## src/rtl/mdu_issue_ctrl.sv

```systemverilog
// Issue-side controller for the multiply/divide unit: owns the E-stage MDU op
// register and a shadow occupancy model that stalls MDU-class ops in D.
module mdu_issue_ctrl #(
  parameter int unsigned MULT_LAT = 5,
  parameter int unsigned DIV_LAT  = 10
) (
  input  logic       clk,
  input  logic       reset,
  input  logic [3:0] D_MDUtype,
  input  logic       ext_stall,
  input  logic       MDU_busy,
  output logic [3:0] E_MDUtype,
  output logic       stall_mdu,
  output logic       shadow_busy,
  output logic [3:0] shadow_cnt,
  output logic       busy_mismatch
);

  typedef enum logic [1:0] {
    IDLE = 2'd0,
    MULT = 2'd1,
    DIV  = 2'd2
  } state_e;

  state_e     state_q, state_d;
  logic [3:0] e_type_q, e_type_d;
  logic [3:0] cnt_q, cnt_d;
  logic       busy_q, busy_d;
  logic       mismatch_q, mismatch_d;

  logic d_mdu, e_start, e_long, stall;

  assign d_mdu   = (D_MDUtype >= 4'd1) && (D_MDUtype <= 4'd8);
  assign e_start = (e_type_q >= 4'd1) && (e_type_q <= 4'd4);
  assign e_long  = (e_type_q == 4'd3) || (e_type_q == 4'd4);
  assign stall   = d_mdu && (e_start || busy_q);

  // E-stage register next state: bubble on any stall, squash unused encodings.
  always_comb begin
    // NOTE: every always_comb output gets a default first so no path can
    // leave it unassigned and infer a latch.
    e_type_d = D_MDUtype;
    if (stall || ext_stall) begin
      e_type_d = 4'd0;
    end else if (D_MDUtype > 4'd8) begin
      e_type_d = 4'd0;
    end
  end

  // Shadow occupancy FSM. A start seen while busy is ignored, as the MDU does.
  always_comb begin
    state_d = state_q;
    cnt_d   = cnt_q;
    busy_d  = busy_q;
    unique case (state_q)
      IDLE: begin
        if (e_start) begin
          state_d = e_long ? DIV : MULT;
          cnt_d   = e_long ? 4'(DIV_LAT) : 4'(MULT_LAT);
          busy_d  = 1'b1;
        end else begin
          cnt_d  = 4'd0;
          busy_d = 1'b0;
        end
      end
      MULT, DIV: begin
        if (cnt_q == 4'd1) begin
          state_d = IDLE;
          cnt_d   = 4'd0;
          busy_d  = 1'b0;
        end else begin
          cnt_d = cnt_q - 4'd1;
        end
      end
      default: begin
        state_d = IDLE;
        cnt_d   = 4'd0;
        busy_d  = 1'b0;
      end
    endcase
  end

  assign mismatch_d = mismatch_q | (MDU_busy != busy_q);

  always_ff @(posedge clk) begin
    // NOTE: sequential state uses non-blocking assignments so every register
    // samples pre-edge values regardless of statement order.
    if (reset) begin
      state_q    <= IDLE;
      e_type_q   <= 4'd0;
      cnt_q      <= 4'd0;
      busy_q     <= 1'b0;
      mismatch_q <= 1'b0;
    end else begin
      state_q    <= state_d;
      e_type_q   <= e_type_d;
      cnt_q      <= cnt_d;
      busy_q     <= busy_d;
      mismatch_q <= mismatch_d;
    end
  end

  assign E_MDUtype     = e_type_q;
  assign stall_mdu     = stall;
  assign shadow_busy   = busy_q;
  assign shadow_cnt    = cnt_q;
  assign busy_mismatch = mismatch_q;

endmodule

```

## config.mk

```make
export PLATFORM = asap7
export DESIGN_NAME = mdu_issue_ctrl
export DESIGN_NICKNAME = d
export VERILOG_FILES = /design/src/rtl/mdu_issue_ctrl.sv
export SDC_FILE = /design/constraint.sdc
export NUM_CORES = 1
export LEC_CHECK = 0
export BUFFER_PORTS_ARGS = -buffer_cell BUFx2_ASAP7_75t_R
export CAP_MARGIN = 20
export CORE_MARGIN = 1
export CORE_UTILIZATION = 55
export CORNER = BC
export CTS_CLUSTER_SIZE = 25
export DETAILED_ROUTE_END_ITERATION = 12
export PLACE_DENSITY = 0.88
export RECOVER_POWER = 100
export SYNTH_ARGS = -nofsm -noshare
export SYNTH_HDL_FRONTEND = slang
export SYNTH_SLANG_ARGS = --single-unit
```

## constraint.sdc

```tcl
# times in ps, capacitances in fF
create_clock -name clk -period 404 [get_ports clk]
set_clock_uncertainty 10 [all_clocks]
set_input_delay 60.6 -clock clk [delete_from_list [all_inputs] [get_ports clk]]
set_output_delay 60.6 -clock clk [all_outputs]
set_load 0.5 [all_outputs]
```

## asap7_excerpts/config.mk

```make
# From asap7/config.mk (excerpt)
# The design's config.mk overrides what is set with ?=.
export DONT_USE_CELLS          = *x1p*_ASAP7* *xp*_ASAP7*
export DONT_USE_CELLS          += SDF* ICG*
export IO_PLACER_H             ?= M4
export IO_PLACER_V             ?= M5
export PLACE_DENSITY ?= 0.60
export MIN_ROUTING_LAYER       ?= M2
export MIN_CLK_ROUTING_LAYER   ?= M4
export MAX_ROUTING_LAYER       ?= M7
```

## asap7_excerpts/tech.lef

```lef
# From asap7/lef/asap7_tech_1x_201209.lef (excerpt)
LAYER M1
  TYPE ROUTING ;
  DIRECTION VERTICAL ;
  PITCH 0.036 ;
  WIDTH 0.018 ;
END M1
LAYER M2
  TYPE ROUTING ;
  DIRECTION HORIZONTAL ;
  WIDTH 0.018 ;
  PITCH 0.045 0.036 ;
END M2
LAYER M3
  TYPE ROUTING ;
  DIRECTION VERTICAL ;
  PITCH 0.036 ;
  WIDTH 0.018 ;
END M3
LAYER M4
  TYPE ROUTING ;
  DIRECTION HORIZONTAL ;
  PITCH 0.048 ;
  WIDTH 0.024 ;
END M4
LAYER M5
  TYPE ROUTING ;
  DIRECTION VERTICAL ;
  PITCH 0.048 ;
  WIDTH 0.024 ;
END M5
LAYER M6
  TYPE ROUTING ;
  DIRECTION HORIZONTAL ;
  PITCH 0.064 ;
  WIDTH 0.032 ;
END M6
LAYER M7
  TYPE ROUTING ;
  DIRECTION VERTICAL ;
  PITCH 0.064 ;
  WIDTH 0.032 ;
  TYPE ROUTING ;
  DIRECTION VERTICAL ;
END M7
# From asap7/lef/asap7sc7p5t_28_R_1x_220121a.lef (excerpt)
SITE asap7sc7p5t
  CLASS CORE ;
  SIZE 0.054 BY 0.270 ;
END asap7sc7p5t
```

## asap7_excerpts/setRC.tcl

```tcl
# From asap7/setRC.tcl (excerpt)
# kohm/um and fF/um, for estimates until the routed wires are extracted.
set_layer_rc -layer M2 -resistance 4.62311E-02 -capacitance 1.84542E-01
set_layer_rc -layer M3 -resistance 3.63251E-02 -capacitance 1.53955E-01
set_layer_rc -layer M4 -resistance 2.03083E-02 -capacitance 1.89434E-01
set_layer_rc -layer M5 -resistance 1.93005E-02 -capacitance 1.71593E-01
set_layer_rc -layer M6 -resistance 1.18619E-02 -capacitance 1.76146E-01
set_layer_rc -layer M7 -resistance 1.25311E-02 -capacitance 1.47030E-01
set_wire_rc -signal -resistance 3.23151E-02 -capacitance 1.73323E-01
set_wire_rc -clock -resistance 5.13971E-02 -capacitance 1.44549E-01
```

## asap7_excerpts/cells.lib

```liberty
/* Parts of the Liberty data used for synthesis and timing (excerpt, values as in the source).
   Cells: for some kinds of gate, the type with the most instances after synthesis of the first run.
   It also covers part of the worst setup path after synthesis of the first run. Some of that path's
   arcs have their delay table, with only the index points near the path's slews and loads. Of an
   arc's conditions, only those that set its delay on the path are kept. All files have the units
   and conditions of the first. Everything else is left out. */
/* asap7/lib/NLDM/asap7sc7p5t_AO_RVT_FF_nldm_211120.lib.gz */
library (asap7sc7p5t_AO_RVT_FF_nldm_211120) {
  delay_model : table_lookup;
  capacitive_load_unit (1,ff);
  leakage_power_unit : "1pW";
  time_unit : "1ps";
  voltage_unit : "1V";
  nom_temperature : 0;
  nom_voltage : 0.77;
  operating_conditions (PVT_0P77V_0C) {
    process : 1;
    temperature : 0;
    voltage : 0.77;
  }
  lu_table_template (delay_template_7x7_x1) {
    variable_1 : input_net_transition;
    variable_2 : total_output_net_capacitance;
  }
  cell (AOI21x1_ASAP7_75t_R) {
    area : 0.11664;
    pin (Y) {
      direction : output;
      function : "(!A1 * !B) + (!A2 * !B)";
      timing () {
        related_pin : "B";
        timing_sense : negative_unate;
        timing_type : combinational;
        when : "(A1 * !A2)";
        cell_rise (delay_template_7x7_x1) {
          index_1 ("5, 10, 20");
          index_2 ("0.36, 0.72");
          values ( \
            "6.58224, 7.57425", \
            "8.05003, 9.04459", \
            "10.1169, 11.4443" \
          );
        }
      }
    }
    pin (A1) {
      direction : input;
      capacitance : 1.23979;
    }
    pin (A2) {
      direction : input;
      capacitance : 1.08977;
    }
    pin (B) {
      direction : input;
      capacitance : 1.24162;
    }
  }
}
/* asap7/lib/NLDM/asap7sc7p5t_INVBUF_RVT_FF_nldm_220122.lib.gz */
library (asap7sc7p5t_INVBUF_RVT_FF_nldm_211120) {
  cell (INVx1_ASAP7_75t_R) {
    area : 0.04374;
    leakage_power () {
      value : 32.6162;
    }
    pin (Y) {
      direction : output;
      function : "!A";
    }
    pin (A) {
      direction : input;
      capacitance : 0.683716;
    }
  }
}
/* asap7/lib/NLDM/asap7sc7p5t_OA_RVT_FF_nldm_211120.lib.gz */
library (asap7sc7p5t_OA_RVT_FF_nldm_211120) {
  cell (OA21x2_ASAP7_75t_R) {
    area : 0.10206;
    leakage_power () {
      value : 118.393;
    }
    pin (Y) {
      direction : output;
      function : "(A1 * B) + (A2 * B)";
    }
    pin (A1) {
      direction : input;
      capacitance : 0.618357;
    }
    pin (A2) {
      direction : input;
      capacitance : 0.64849;
    }
    pin (B) {
      direction : input;
      capacitance : 0.636321;
    }
  }
}
/* asap7/lib/NLDM/asap7sc7p5t_SIMPLE_RVT_FF_nldm_211120.lib.gz */
library (asap7sc7p5t_SIMPLE_RVT_FF_nldm_250407) {
  lu_table_template (delay_template_7x7) {
    variable_1 : input_net_transition;
    variable_2 : total_output_net_capacitance;
  }
  cell (AND2x2_ASAP7_75t_R) {
    area : 0.08748;
    cell_leakage_power : 91.3895;
    leakage_power () {
      value : 91.3895;
    }
    pin (Y) {
      direction : output;
      function : "(A * B)";
    }
    pin (A) {
      direction : input;
      capacitance : 0.565527;
    }
    pin (B) {
      direction : input;
      capacitance : 0.577011;
    }
  }
  cell (OR3x1_ASAP7_75t_R) {
    area : 0.08748;
    pin (Y) {
      direction : output;
      function : "(A) + (B) + (C)";
      timing () {
        related_pin : "C";
        timing_sense : positive_unate;
        timing_type : combinational;
        cell_fall (delay_template_7x7) {
          index_1 ("5, 10, 20");
          index_2 ("1.44, 2.88");
          values ( \
            "22.3152, 26.5745", \
            "23.1986, 27.4568", \
            "24.8895, 29.1497" \
          );
        }
      }
    }
    pin (A) {
      direction : input;
      capacitance : 0.653695;
    }
    pin (B) {
      direction : input;
      capacitance : 0.613187;
    }
    pin (C) {
      direction : input;
      capacitance : 0.646268;
    }
  }
  cell (XNOR2x2_ASAP7_75t_R) {
    area : 0.16038;
    pin (Y) {
      direction : output;
      function : "(A * B) + (!A * !B)";
      timing () {
        related_pin : "B";
        timing_sense : positive_unate;
        timing_type : combinational;
        when : "A";
        cell_fall (delay_template_7x7) {
          index_1 ("5, 10, 20");
          index_2 ("1.44, 2.88, 5.76");
          values ( \
            "18.5556, 21.1323, 25.3791", \
            "19.6256, 22.1997, 26.4508", \
            "21.7624, 24.3224, 28.5867" \
          );
        }
      }
    }
    pin (A) {
      direction : input;
      capacitance : 1.08224;
    }
    pin (B) {
      direction : input;
      capacitance : 1.01434;
    }
  }
}
/* asap7/lib/NLDM/asap7sc7p5t_SEQ_RVT_FF_nldm_220123.lib */
library (asap7sc7p5t_SEQ_RVT_FF_nldm_220123) {
  cell (DFFHQNx1_ASAP7_75t_R) {
    area : 0.2916;
    leakage_power () {
      value : 150.698;
    }
    pin (QN) {
      direction : output;
      function : "IQN";
    }
    pin (CLK) {
      direction : input;
      capacitance : 0.52201;
    }
    pin (D) {
      direction : input;
      capacitance : 0.62135;
    }
    ff (IQN,IQNN) {
      clocked_on : "CLK";
      next_state : "!D";
    }
  }
}
```

## Word level (Yosys, flattened, before mapping)

Index checks and enable logic that the tools add are counted.

| storage, ports and cells | value |
|---|---|
| output and inout port bits | 11 |
| logic and storage cells | 41 |
| register bits | 12 |

| cells by class | value |
|---|---|
| multiplexer cells | 11 |
| order comparisons | 5 |
| equality and inequality tests | 8 |
| bitwise logic cells | 1 |
| add/sub/neg operators | 1 |
| reductions and logical operators | 10 |

Operators with widths:

| kind | number |
|---|---|
| 2-to-1 mux 4 bit | 3 |
| >= comparator 4 x 1 -> 1 bit (second input constant) | 2 |
| case mux 4 bit (2 select lines) | 1 |
| 2-to-1 mux 2 bit | 3 |
| equality test 4 x 1 -> 1 bit (second input constant) | 1 |
| equality test 4 x 2 -> 1 bit (second input constant) | 1 |
| equality test 4 x 3 -> 1 bit (second input constant) | 1 |
| greater-than comparator 4 bit (second input constant) | 1 |
| <= comparator 4 x 3 -> 1 bit (second input constant) | 1 |
| <= comparator 4 bit (second input constant) | 1 |
| != test 2 bit (second input constant) | 2 |
| case mux 2 bit (2 select lines) | 1 |
| subtractor 4 x 1 -> 4 bit (second input constant) | 1 |
| logical AND 1 bit | 3 |
| logical OR 1 bit | 3 |
| OR reduction 3 bit | 1 |
| equality test 2 x 1 -> 1 bit (second input constant) | 1 |
| equality test 2 bit (second input constant) | 1 |
| logical NOT 2 bit | 1 |
| 2-to-1 mux 1 bit | 2 |
| case mux 1 bit (2 select lines) | 1 |
| AND reduction 2 bit | 1 |
| OR reduction 2 bit | 1 |
| != test 1 bit | 1 |
| bitwise OR 1 bit | 1 |

## Longest topological paths before layout

Gate-level depths: netlist of the first run.

| depth | value |
|---|---|
| word-level depth | 6 |
| mapped depth | 4 |
| depth with buffers taken out | 4 |

## Worst setup path after synthesis of the first run

OpenSTA, ideal clock, no wires.

| path | value |
|---|---|
| path kind | input to output |
| start point | input D_MDUtype[1] |
| end point | output stall_mdu |
| stages on the path | 3 |
| buffers on the path | 0 |
| arrival | 110.3 ps |
| path slack | 223.1 ps |
| path through | OR3x1 XNOR2x2 AOI21x1 |

| between the ends | value |
|---|---|
| longest elaborated chain between the ends | 3 |
| elaborated cells on any way between the ends | 4 |

RTL lines:

| element | line | source |
|---|---|---|
| start, declared | 9 | `input logic [3:0] D_MDUtype,` |
| >= comparator 4 x 1 -> 1 bit or <= comparator 4 bit (tied branches) | 33 | `assign d_mdu = (D_MDUtype >= 4'd1) && (D_MDUtype <= 4'd8);` |
| logical AND 1 bit (*) | 33 |  |
| logical AND 1 bit (*) | 36 | `assign stall = d_mdu && (e_start \|\| busy_q);` |
| end, declared | 13 | `output logic stall_mdu,` |

Every way passes the cells marked *; elsewhere a longest branch is shown, timed or not.

## Worst setup path in the final report of the first run

| path | value |
|---|---|
| start point | register e_type_q[0], in the netlist E_MDUtype[0] |
| end point | output stall_mdu |

| between the ends | value |
|---|---|
| longest elaborated chain between the ends | 4 |
| elaborated cells on any way between the ends | 5 |

RTL lines:

| element | line | source |
|---|---|---|
| start, declared | 26 | `logic [3:0] e_type_q, e_type_d;` |
| start signal, assigned | 96 | `e_type_q <= e_type_d;` |
| >= comparator 4 x 1 -> 1 bit or <= comparator 4 x 3 -> 1 bit (tied branches) | 34 | `assign e_start = (e_type_q >= 4'd1) && (e_type_q <= 4'd4);` |
| logical AND 1 bit (*) | 34 |  |
| logical OR 1 bit (*) | 36 |  |
| logical AND 1 bit (*) | 36 |  |

Marked as above.

## Cells and area after synthesis of the first run, for the excerpt's cell types

Cells by type:

| library cell | number | area (um^2) |
|---|---|---|
| INVx1 | 13 | 0.569 |
| DFFHQNx1 | 12 | 3.499 |
| OA21x2 | 6 | 0.612 |
| AND2x2 | 6 | 0.525 |
| XNOR2x2 | 4 | 0.642 |
| AOI21x1 | 1 | 0.117 |
| OR3x1 | 1 | 0.087 |
| types not in the excerpt (17) | 31 | 3.455 |
| total | 74 | 9.506 |

## Worst setup path after synthesis of the first run, arc by arc

OpenSTA, ideal clock, no wires.

| launch | value |
|---|---|
| path kind | input to output |
| arrival at the input port | 60.6 ps |

Arc by arc:

| library cell | pins | edge in and out | input slew (ps) | fanout | load capacitance (fF) | cell delay (ps) |
|---|---|---|---|---|---|---|
| OR3x1 | C -> Y | fall -> fall | 0.0 | 2 | 1.60 | 21.9 |
| XNOR2x2 | B -> Y | fall -> fall | 12.9 | 1 | 1.24 | 19.9 |
| AOI21x1 | B -> Y | fall -> rise | 8.1 | 1 | 0.50 | 7.9 |

| at the end point | value |
|---|---|
| arrival | 110.3 ps |
| required time | 333.4 ps |
| path slack | 223.1 ps |

==> results of run 1 <==
## final cells by class
type	instances	area, µm²
Inverter	15	0.6853
Multi-Input combinational cell	46	5.234
Sequential cell	12	3.499
Fill cell	99	4.797
Clock buffer	3	0.2187
Timing Repair Buffer	18	1.312
Tap cell	30	0.8748
## routing by layer
metal,part of all wire,routed length [µm],global-route usage,vias to the layer above
M1,-,-,-,289
M4,0.13,20,0.04255,10
M2,0.35,55,0.1017,343
M3,0.48,76,0.1249,35
M6,0,0,0,0
M5,0.032,5,0.03155,0
M7,0,0,0,-
## path summary, 6_finish.rpt
| path | from | cells past startpoint | endpoint | slack [ps] |
|---|---|---|---|---|
| worst min-delay path | D_MDUtype[2] | 2 | E_MDUtype[2] | 34 |
| worst min register to register | busy_mismatch | 2 | busy_mismatch | 38 |
| worst max register to register | E_MDUtype[1] | 4 | E_MDUtype[1] | 248 |
| worst max-delay path | E_MDUtype[0] | 5 | stall_mdu | 170 |
## worst reg2reg max path: cells and delay by family (launching register included)
| family | cells | stage delay, ps |
|---|---|---|
| xor+xnor | 1 | 21 |
| flops | 1 | 48 |
| simple gates | 3 | 70 |
## synthesized netlist by cell type (2+ instances only)
cell type | number | area share
AND5x1 | 4 | 0.049
XNOR2x2 | 4 | 0.067
OA21x2 | 6 | 0.064
NOR2x1 | 4 | 0.037
AO21x1 | 2 | 0.018
AND2x2 | 6 | 0.055
AND4x1 | 3 | 0.032
NAND2x1 | 4 | 0.037
AND3x1 | 3 | 0.028
INVx1 | 13 | 0.060
DFFHQNx1 | 12 | 0.37
## kinds of logic after synthesis
family,synth area share
AOI/OAI and AO/OA,0.1825
xor gates and xnor gates,0.1212
buffers and inverters,0.08129
DFF,0.3681
and+or+nand+nor,0.2469
## metrics by stage
step                  util  instance area (µm²)  hold WS, ps
finish              0.7114                11.82        34.08
global route        0.7114                11.82        33.39
CTS                 0.7123                11.84        33.91
detailed placement  0.6991                11.62        35.87
global placement    0.6991                11.62        36.36
floorplan                -                9.506        35.42
## state kept, by name (all words and copies together) (netlist names)
name	count
busy_mismatch	1
shadow_cnt	4
state_q	2
shadow_busy	1
E_MDUtype	4
## power by group
| part | switching, mW | total (mW) | internal (mW) |
|---|---|---|---|
| clock | 0.0140 | 0.0240 | 0.0101 |
| sequential | 0.00387 | 0.0527 | 0.0488 |
| combinational | 0.0100 | 0.0260 | 0.0160 |
| total | 0.0278 | 0.103 | 0.0749 |
## placed cells by master, fill, tap and decap left out
| master | instances |
|---|---|
| AND2x2 | 6 |
| AOI21x1 | 1 |
| AO32x1 | 1 |
| XNOR2x1 | 1 |
| XOR2x2 | 1 |
| AO21x1 | 2 |
| NOR2x1 | 4 |
| AND4x1 | 3 |
| OA31x2 | 1 |
| OR3x1 | 1 |
| OA211x2 | 1 |
| OA21x2 | 6 |
| OA33x2 | 1 |
| INVx1 | 14 |
| AND5x1 | 4 |
| DFFHQNx1 | 12 |
| NAND2x1 | 4 |
| XNOR2x2 | 4 |
| XOR2x1 | 1 |
| BUFx2 | 21 |
| AND3x1 | 3 |
| INVx3 | 1 |
| OA221x2 | 1 |
==> impl_metrics.env, run 1 <==
export IMPL_status="completed"
export IMPL_vias=677
export IMPL_cpPeakStageDelay_ps=47
export IMPL_clk_latency_ps=29
export IMPL_start_util=0.5719
export IMPL_routabilityCongestion=0.5156
export IMPL_setup_viol=0
export IMPL_die_h_um=6.157
export IMPL_finalCritPeriodShare=0.5786
export IMPL_cpMostUsedCell="NAND2x1"
export IMPL_routedWlPerCell_um=1.274
export IMPL_cts_tree="done"
export IMPL_cts_hold_buf=0
export IMPL_dr_pass1_iters=2
export IMPL_clkSlewWorstSetupHoldPaths_ps=15
export IMPL_drive_gt1_frac=0.4574
export IMPL_dp_cells=121
export IMPL_synth_cell_area_um2=9.506
export IMPL_n_antenna_cell=0
export IMPL_worst_slew_margin_rel=0.8445
export IMPL_avgSynthCellArea_um2=0.1285
export IMPL_grt_use_total=0.06105
export IMPL_area_growth_pct=24.39
export IMPL_dpl_hpwl_um=131.1
export IMPL_hp_class="input port to register"
export IMPL_syn_inst=74
export IMPL_grt_pass1_vias=723
export IMPL_final_nets=104
export IMPL_final_setup_tns_ps=0
export IMPL_rsz0062_at_grt="false"
export IMPL_cellPowerDensity_nw_per_um2=8691
export IMPL_routed_wl_um=158
export IMPL_grt_pass1_wl_um=279
export IMPL_cp_max_fo=5
export IMPL_worst_setup_path_start_kind="register"
export IMPL_fmax_mhz=4278
export IMPL_ios=19
export IMPL_die_w_um=6.157
export IMPL_ys_ff_latch=12
export IMPL_clockBufferDepth=2
export IMPL_ys_warnings_count=1
export IMPL_h_tree_depth=1
export IMPL_hold_viol_final=0
export IMPL_crit_family="flip-flops"
export IMPL_die_area_um2=37.91
export IMPL_overflow=0
export IMPL_arrival_ps=163
export IMPL_leakagePower_nw=7.348
export IMPL_critPathKind="register to primary output"
export IMPL_end_kind="primary output"
export IMPL_worstMarginPinSlew_ps=49.75
export IMPL_synth_ff_type="DFFHQNx1"
export IMPL_ant_nets=0
export IMPL_io_buffers=18
export IMPL_drt_iter0_markers=9
export IMPL_ys_seq_area_frac=0.3681
export IMPL_power_total_uw=102.8
export IMPL_grt_start_max_net_pins=8
export IMPL_irDropWorstVdd_mv=2.037
export IMPL_core_region_area_um2=16.62
export IMPL_post_cts_setup_buffer_count=0
export IMPL_slowest_stage="DFFHQNx1"
export IMPL_vias_per_cell=5.460
export IMPL_yosysUniqueCellTypes=24
export IMPL_root_buffer="BUFx2"
export IMPL_route_detailed_drc=0
export IMPL_synthArstFlopShare=0
export IMPL_final_cell_count_no_fill=124
export IMPL_rows=15
export IMPL_worstPathCellList="NAND2x1 -> XNOR2x1 -> NAND2x1 -> AOI21x1 -> BUFx2"
export IMPL_clkSinkCount=12
export IMPL_drv_cap=0
export IMPL_syn_num_nets=82
export IMPL_path_buf_inv=1
export IMPL_maxSlewViolCount=0
export IMPL_cts_resized=0
export IMPL_layout_min_cycle_time_ps=233.8
export IMPL_numCtsBuffers=3
export IMPL_setup_ws_ps=170.2
export IMPL_cp_required_ps=333
export IMPL_pre_cts_ws_ps=192.9
Power figures use the tool's default switching activity.
==> inputs of run 2 (changes only) <==
--- a/config.mk
+++ b/config.mk
@@ -5,14 +5,15 @@
 export SDC_FILE = /design/constraint.sdc
 export NUM_CORES = 1
 export LEC_CHECK = 0
+export ABC_AREA = 1
 export BUFFER_PORTS_ARGS = -buffer_cell BUFx2_ASAP7_75t_R
 export CAP_MARGIN = 20
 export CORE_MARGIN = 1
-export CORE_UTILIZATION = 55
+export CORE_UTILIZATION = 52
 export CORNER = BC
 export CTS_CLUSTER_SIZE = 25
 export DETAILED_ROUTE_END_ITERATION = 12
-export PLACE_DENSITY = 0.88
+export PLACE_DENSITY = 0.84
 export RECOVER_POWER = 100
 export SYNTH_ARGS = -nofsm -noshare
 export SYNTH_HDL_FRONTEND = slang
==> constraint.sdc (replaced) <==
# times in ps, capacitances in fF
create_clock -name clk -period 235 [get_ports clk]
set_clock_uncertainty 10 [all_clocks]
set_input_delay 35.25 -clock clk [delete_from_list [all_inputs] [get_ports clk]]
set_output_delay 35.25 -clock clk [all_outputs]
set_load 0.5 [all_outputs]
==> impl_metrics.env, run 2 <==
export IMPL_status="completed"
export IMPL_cts_tree="done"
export IMPL_synthArstFlopShare=0
export IMPL_hold_viol_final=0
export IMPL_cellPowerDensity_nw_per_um2=28410
export IMPL_ant_nets=0
export IMPL_syn_inst=83
export IMPL_holdWs_ps=2.070
export IMPL_clk_latency_ps=31
export IMPL_synth_ff_type="DFFHQNx1"
export IMPL_start_util=0.5675
export IMPL_ys_seq_area_frac=0.3524
export IMPL_power_total_uw=348.8
export IMPL_core_region_area_um2=17.50
export IMPL_ios=19
export IMPL_numCtsBuffers=3
export IMPL_fill_cells=95
export IMPL_clkSlewWorstSetupHoldPaths_ps=17
export IMPL_grt_start_max_net_pins=7
export IMPL_rsz0062_at_grt="false"
export IMPL_end_kind="primary output"
export IMPL_regArea_um2=3.499
export IMPL_die_w_um=6.369
export IMPL_dpl_cell_area_um2=12.12
export IMPL_vias=710
export IMPL_maxSlewViolCount=0
export IMPL_grt_pass1_vias=685
export IMPL_avgSynthCellArea_um2=0.1196
export IMPL_yosysMostFrequentCell="INVx1"
export IMPL_clockBufferDepth=2
export IMPL_rows=15
export IMPL_final_cell_count_no_fill=134
export IMPL_fmax_mhz=4837
export IMPL_cp_required_ps=190
export IMPL_cts_hold_buf=0
export IMPL_die_h_um=6.369
export IMPL_n_antenna_cell=0
export IMPL_worstMarginPinSlew_ps=41.89
export IMPL_synth_cell_area_um2=9.929
export IMPL_clkSinkCount=12
export IMPL_layout_min_cycle_time_ps=206.8
export IMPL_dp_cells=131
export IMPL_most_common_layout_cells="21 x BUFx2, 19 x INVx1, 12 x DFFHQNx1"
export IMPL_ys_ff_latch=12
export IMPL_synth_top_area_frac=0.3524
export IMPL_overflow=0
export IMPL_vias_per_cell=5.299
export IMPL_arrival_ps=162
export IMPL_worst_slew_margin_rel=0.8691
export IMPL_synthTopCellsByCount="19 x INVx1, 12 x DFFHQNx1, 11 x NAND2x1"
export IMPL_route_detailed_drc=0
export IMPL_io_buffers=18
export IMPL_post_cts_setup_buffer_count=0
export IMPL_dpl_hpwl_um=131.8
export IMPL_final_nets=114
export IMPL_routabilityCongestion=0.5171
export IMPL_area_growth_pct=23.64
export IMPL_drt_iter0_markers=10
export IMPL_multi_input_area_um2=5.468
export IMPL_syn_num_nets=91
export IMPL_hp_class="input port to register"
export IMPL_grt_use_total=0.05370
export IMPL_root_buffer="BUFx2"
export IMPL_critPathKind="register to primary output"
export IMPL_ys_warnings_count=1
export IMPL_yosysUniqueCellTypes=16
export IMPL_routed_wl_um=155
export IMPL_irDropWorstVdd_mv=10.23
export IMPL_routedWlPerCell_um=1.157
export IMPL_leakagePower_nw=7.126
export IMPL_h_tree_depth=1
export IMPL_final_common_cell="BUFx2"
export IMPL_final_setup_tns_ps=0
export IMPL_drive_gt1_frac=0.3269
export IMPL_grt_pass1_wl_um=266
export IMPL_fin_area_um2=12.28
export IMPL_finalCritPeriodShare=0.8798
export IMPL_dr_pass1_iters=2
export IMPL_yosysTopAreaCell="DFFHQNx1"
export IMPL_drv_cap=0
export IMPL_die_area_um2=40.56
export IMPL_cts_resized=0
export IMPL_ys_top_cells_by_area="DFFHQNx1 35%, NAND2x1 9.7%, AOI21x1 9.4%"
export IMPL_worst_setup_path_start_kind="register"
export IMPL_cp_max_fo=4
export IMPL_setup_viol=0
[run 2: report_power, final]
part	leakage, nW	switching, mW	internal [mW]	total [mW]
Clock	0.130	0.0257	0.0173	0.0430
Combinational	5.04	0.0904	0.0785	0.169
Sequential	1.96	0.0249	0.112	0.137
[run 2: area by class of cell]
type	count	area share
Clock buffer	3	0.01781
Inverter	20	0.07363
Multi-Input combinational cell	51	0.4454
Sequential cell	12	0.2850
Tap cell	30	0.07126
Timing Repair Buffer	18	0.1069
[run 2: final timing paths]
check                 from  cells past startpoint            end  slack, ps
max           E_MDUtype[0]                      5      stall_mdu         28
min                  reset                      2     state_q[1]          2
max reg2reg     state_q[0]                      4     state_q[1]         77
min reg2reg  busy_mismatch                      2  busy_mismatch         36
[run 2: cells by family after synthesis]
group	share of synthesized area
xor gates and xnor gates	0.06461
DFF	0.3524
and+or+nand+nor	0.2966
buffers and inverters	0.09104
AOI/OAI and AO/OA	0.1953
[run 2: stage by stage]
stage                       util  setup slack, ps
after global placement    0.6925            69.61
after floorplan                -            82.12
final                     0.7017            28.24
after detailed placement  0.6925            67.45
after CTS                 0.7050            32.32
after global routing      0.7017            21.92
[run 2: critical path, cell delays in order, from the launching register on]
cell	delay (ps)
DFFHQNx1	50
NAND2x2	18
NOR2x1	21
NOR3x1	17
NOR2x1	9
BUFx2	14
[run 2: routing by layer]
layer	GRT usage	wire length [µm]	vias to the layer above
M1	-	-	291
M4	0.01939	13	13
M7	0	0	-
M3	0.1055	77	37
M2	0.09871	55	369
M5	0.04171	9	0
M6	0	0	0
==> inputs of run 3 (changes only) <==
--- a/config.mk
+++ b/config.mk
@@ -5,15 +5,14 @@
 export SDC_FILE = /design/constraint.sdc
 export NUM_CORES = 1
 export LEC_CHECK = 0
-export ABC_AREA = 1
 export BUFFER_PORTS_ARGS = -buffer_cell BUFx2_ASAP7_75t_R
 export CAP_MARGIN = 20
 export CORE_MARGIN = 1
-export CORE_UTILIZATION = 52
+export CORE_UTILIZATION = 51
 export CORNER = BC
 export CTS_CLUSTER_SIZE = 25
 export DETAILED_ROUTE_END_ITERATION = 12
-export PLACE_DENSITY = 0.84
+export PLACE_DENSITY = 0.83
 export RECOVER_POWER = 100
 export SYNTH_ARGS = -nofsm -noshare
 export SYNTH_HDL_FRONTEND = slang
==> impl_metrics.env, run 3 (same netlist as run 1, synthesis figures left out) <==
export IMPL_route_m3_wl_um=76
export IMPL_vias=693
export IMPL_rows=15
export IMPL_rsz0062_at_grt="false"
export IMPL_cp_required_ps=190
export IMPL_final_nets=104
export IMPL_overflow=0
export IMPL_dpl_cell_area_um2=11.62
export IMPL_cts_hold_buf=0
export IMPL_cts_resized=0
export IMPL_leakagePower_nw=7.452
export IMPL_status="completed"
export IMPL_h_tree_depth=1
export IMPL_final_common_cell="BUFx2"
export IMPL_irDropWorstVdd_mv=4.186
export IMPL_vias_per_cell=5.544
export IMPL_grt_pass1_wl_um=266
export IMPL_worstMarginPinSlew_ps=50.20
export IMPL_drv_cap=0
export IMPL_grt_pass1_vias=668
export IMPL_worst_slew_margin_rel=0.8431
export IMPL_routed_wl_um=157
export IMPL_root_buffer="BUFx2"
export IMPL_area_growth_pct=25.77
export IMPL_pre_cts_ws_ps=61.47
export IMPL_routedWlPerCell_um=1.256
export IMPL_clk_latency_ps=31
export IMPL_fmax_mhz=4786
export IMPL_arrival_ps=164
export IMPL_cellPowerDensity_nw_per_um2=15850
export IMPL_dr_pass1_iters=2
export IMPL_setup_viol=0
export IMPL_grt_use_total=0.05281
export IMPL_routabilityCongestion=0.4974
export IMPL_clkSinkCount=12
export IMPL_wl_m2_um=61
export IMPL_route_detailed_drc=0
export IMPL_grt_start_max_net_pins=8
export IMPL_setup_ws_ps=26.04
export IMPL_hold_viol_final=0
export IMPL_drive_gt1_frac=0.4737
export IMPL_drt_iter0_markers=10
export IMPL_dp_cells=121
export IMPL_die_w_um=6.317
export IMPL_start_util=0.5502
export IMPL_layout_min_cycle_time_ps=209.0
export IMPL_most_common_layout_cells="21 x BUFx2, 13 x INVx1, 12 x DFFHQNx1"
export IMPL_clockBufferDepth=2
export IMPL_critPathKind="register to primary output"
export IMPL_ant_nets=0
export IMPL_cts_tree="done"
export IMPL_core_region_area_um2=17.28
export IMPL_end_kind="primary output"
export IMPL_cp_max_fo=5
export IMPL_die_area_um2=39.90
export IMPL_io_buffers=18
export IMPL_fill_cells=102
export IMPL_clkSlewWorstSetupHoldPaths_ps=17
export IMPL_worst_setup_path_start_kind="register"
export IMPL_power_total_uw=189.5
export IMPL_maxSlewViolCount=0
export IMPL_numCtsBuffers=3
export IMPL_die_h_um=6.317
export IMPL_final_setup_tns_ps=0
export IMPL_n_antenna_cell=0
export IMPL_hp_class="input port to register"
export IMPL_fin_area_um2=11.96
export IMPL_finalCritPeriodShare=0.8892
export IMPL_final_cell_count_no_fill=125
export IMPL_ios=19
export IMPL_route_m4_wl_um=14
export IMPL_dpl_hpwl_um=129.4
export IMPL_post_cts_setup_buffer_count=0
## run 3: cell types whose count changed in the layout (fill, tap and decap cells not counted), moves of 4 or more
| cell | before | now |
|---|---|---|
| AOI21x1 | 8 | 1 |
| OAI21x1 | 6 | 0 |
| NAND2x1 | 11 | 4 |
| AND2x2 | 1 | 6 |
| NOR2x1 | 11 | 4 |
| AND5x1 | 0 | 4 |
| INVx1 | 19 | 13 |
## run 3: final timing paths
path / endpoint / cells past startpoint / slack (ps) / from
min reg2reg: busy_mismatch / 2 / 37 / busy_mismatch
min: E_MDUtype[2] / 2 / 8 / D_MDUtype[2]
max: stall_mdu / 5 / 26 / E_MDUtype[0]
max reg2reg: E_MDUtype[2] / 4 / 79 / E_MDUtype[1]
## run 3: final cells by class
| class | instances | area, µm² | share of cell area |
|---|---|---|---|
| repair buffers | 18 | 1.312 | 0.1098 |
| multi-input cells | 46 | 5.234 | 0.4378 |
| flip-flops and latches | 12 | 3.499 | 0.2927 |
| clock buffers | 4 | 0.3353 | 0.02805 |
| inverters | 15 | 0.6998 | 0.05854 |
| well taps | 30 | 0.8748 | 0.07317 |
## run 3: layer usage
metal	track usage	share of wire	vias up
M1	-	-	289
M2	0.1012	0.39	351
M3	0.1048	0.48	44
M4	0.02680	0.089	9
M5	0.02634	0.032	0
M6	0	0	0
M7	0	0	-
## run 3: critical path, stage by stage, from the launching register on
cell,delay (ps)
DFFHQNx1,47
NAND2x1,24
XNOR2x1,20
NAND2x1,16
AOI21x1,11
BUFx2,14
## run 3: through the flow
stage / hold WS, ps / util
6_report: 7.670 / 0.6920
5_1_grt: 6.230 / 0.6920
4_1_cts: 7.728 / 0.6920
3_5_place_dp: 36.70 / 0.6726
3_3_place_gp: 36.41 / 0.6726
2_1_floorplan: 28.94 / -
## run 3: report_power, final
| part | switching, mW | total [mW] | internal [mW] | leakage, nW |
|---|---|---|---|---|
| sequential | 0.00675 | 0.0905 | 0.0838 | 1.96 |
| clock | 0.0266 | 0.0540 | 0.0274 | 0.217 |
| combinational | 0.0173 | 0.0450 | 0.0276 | 5.27 |
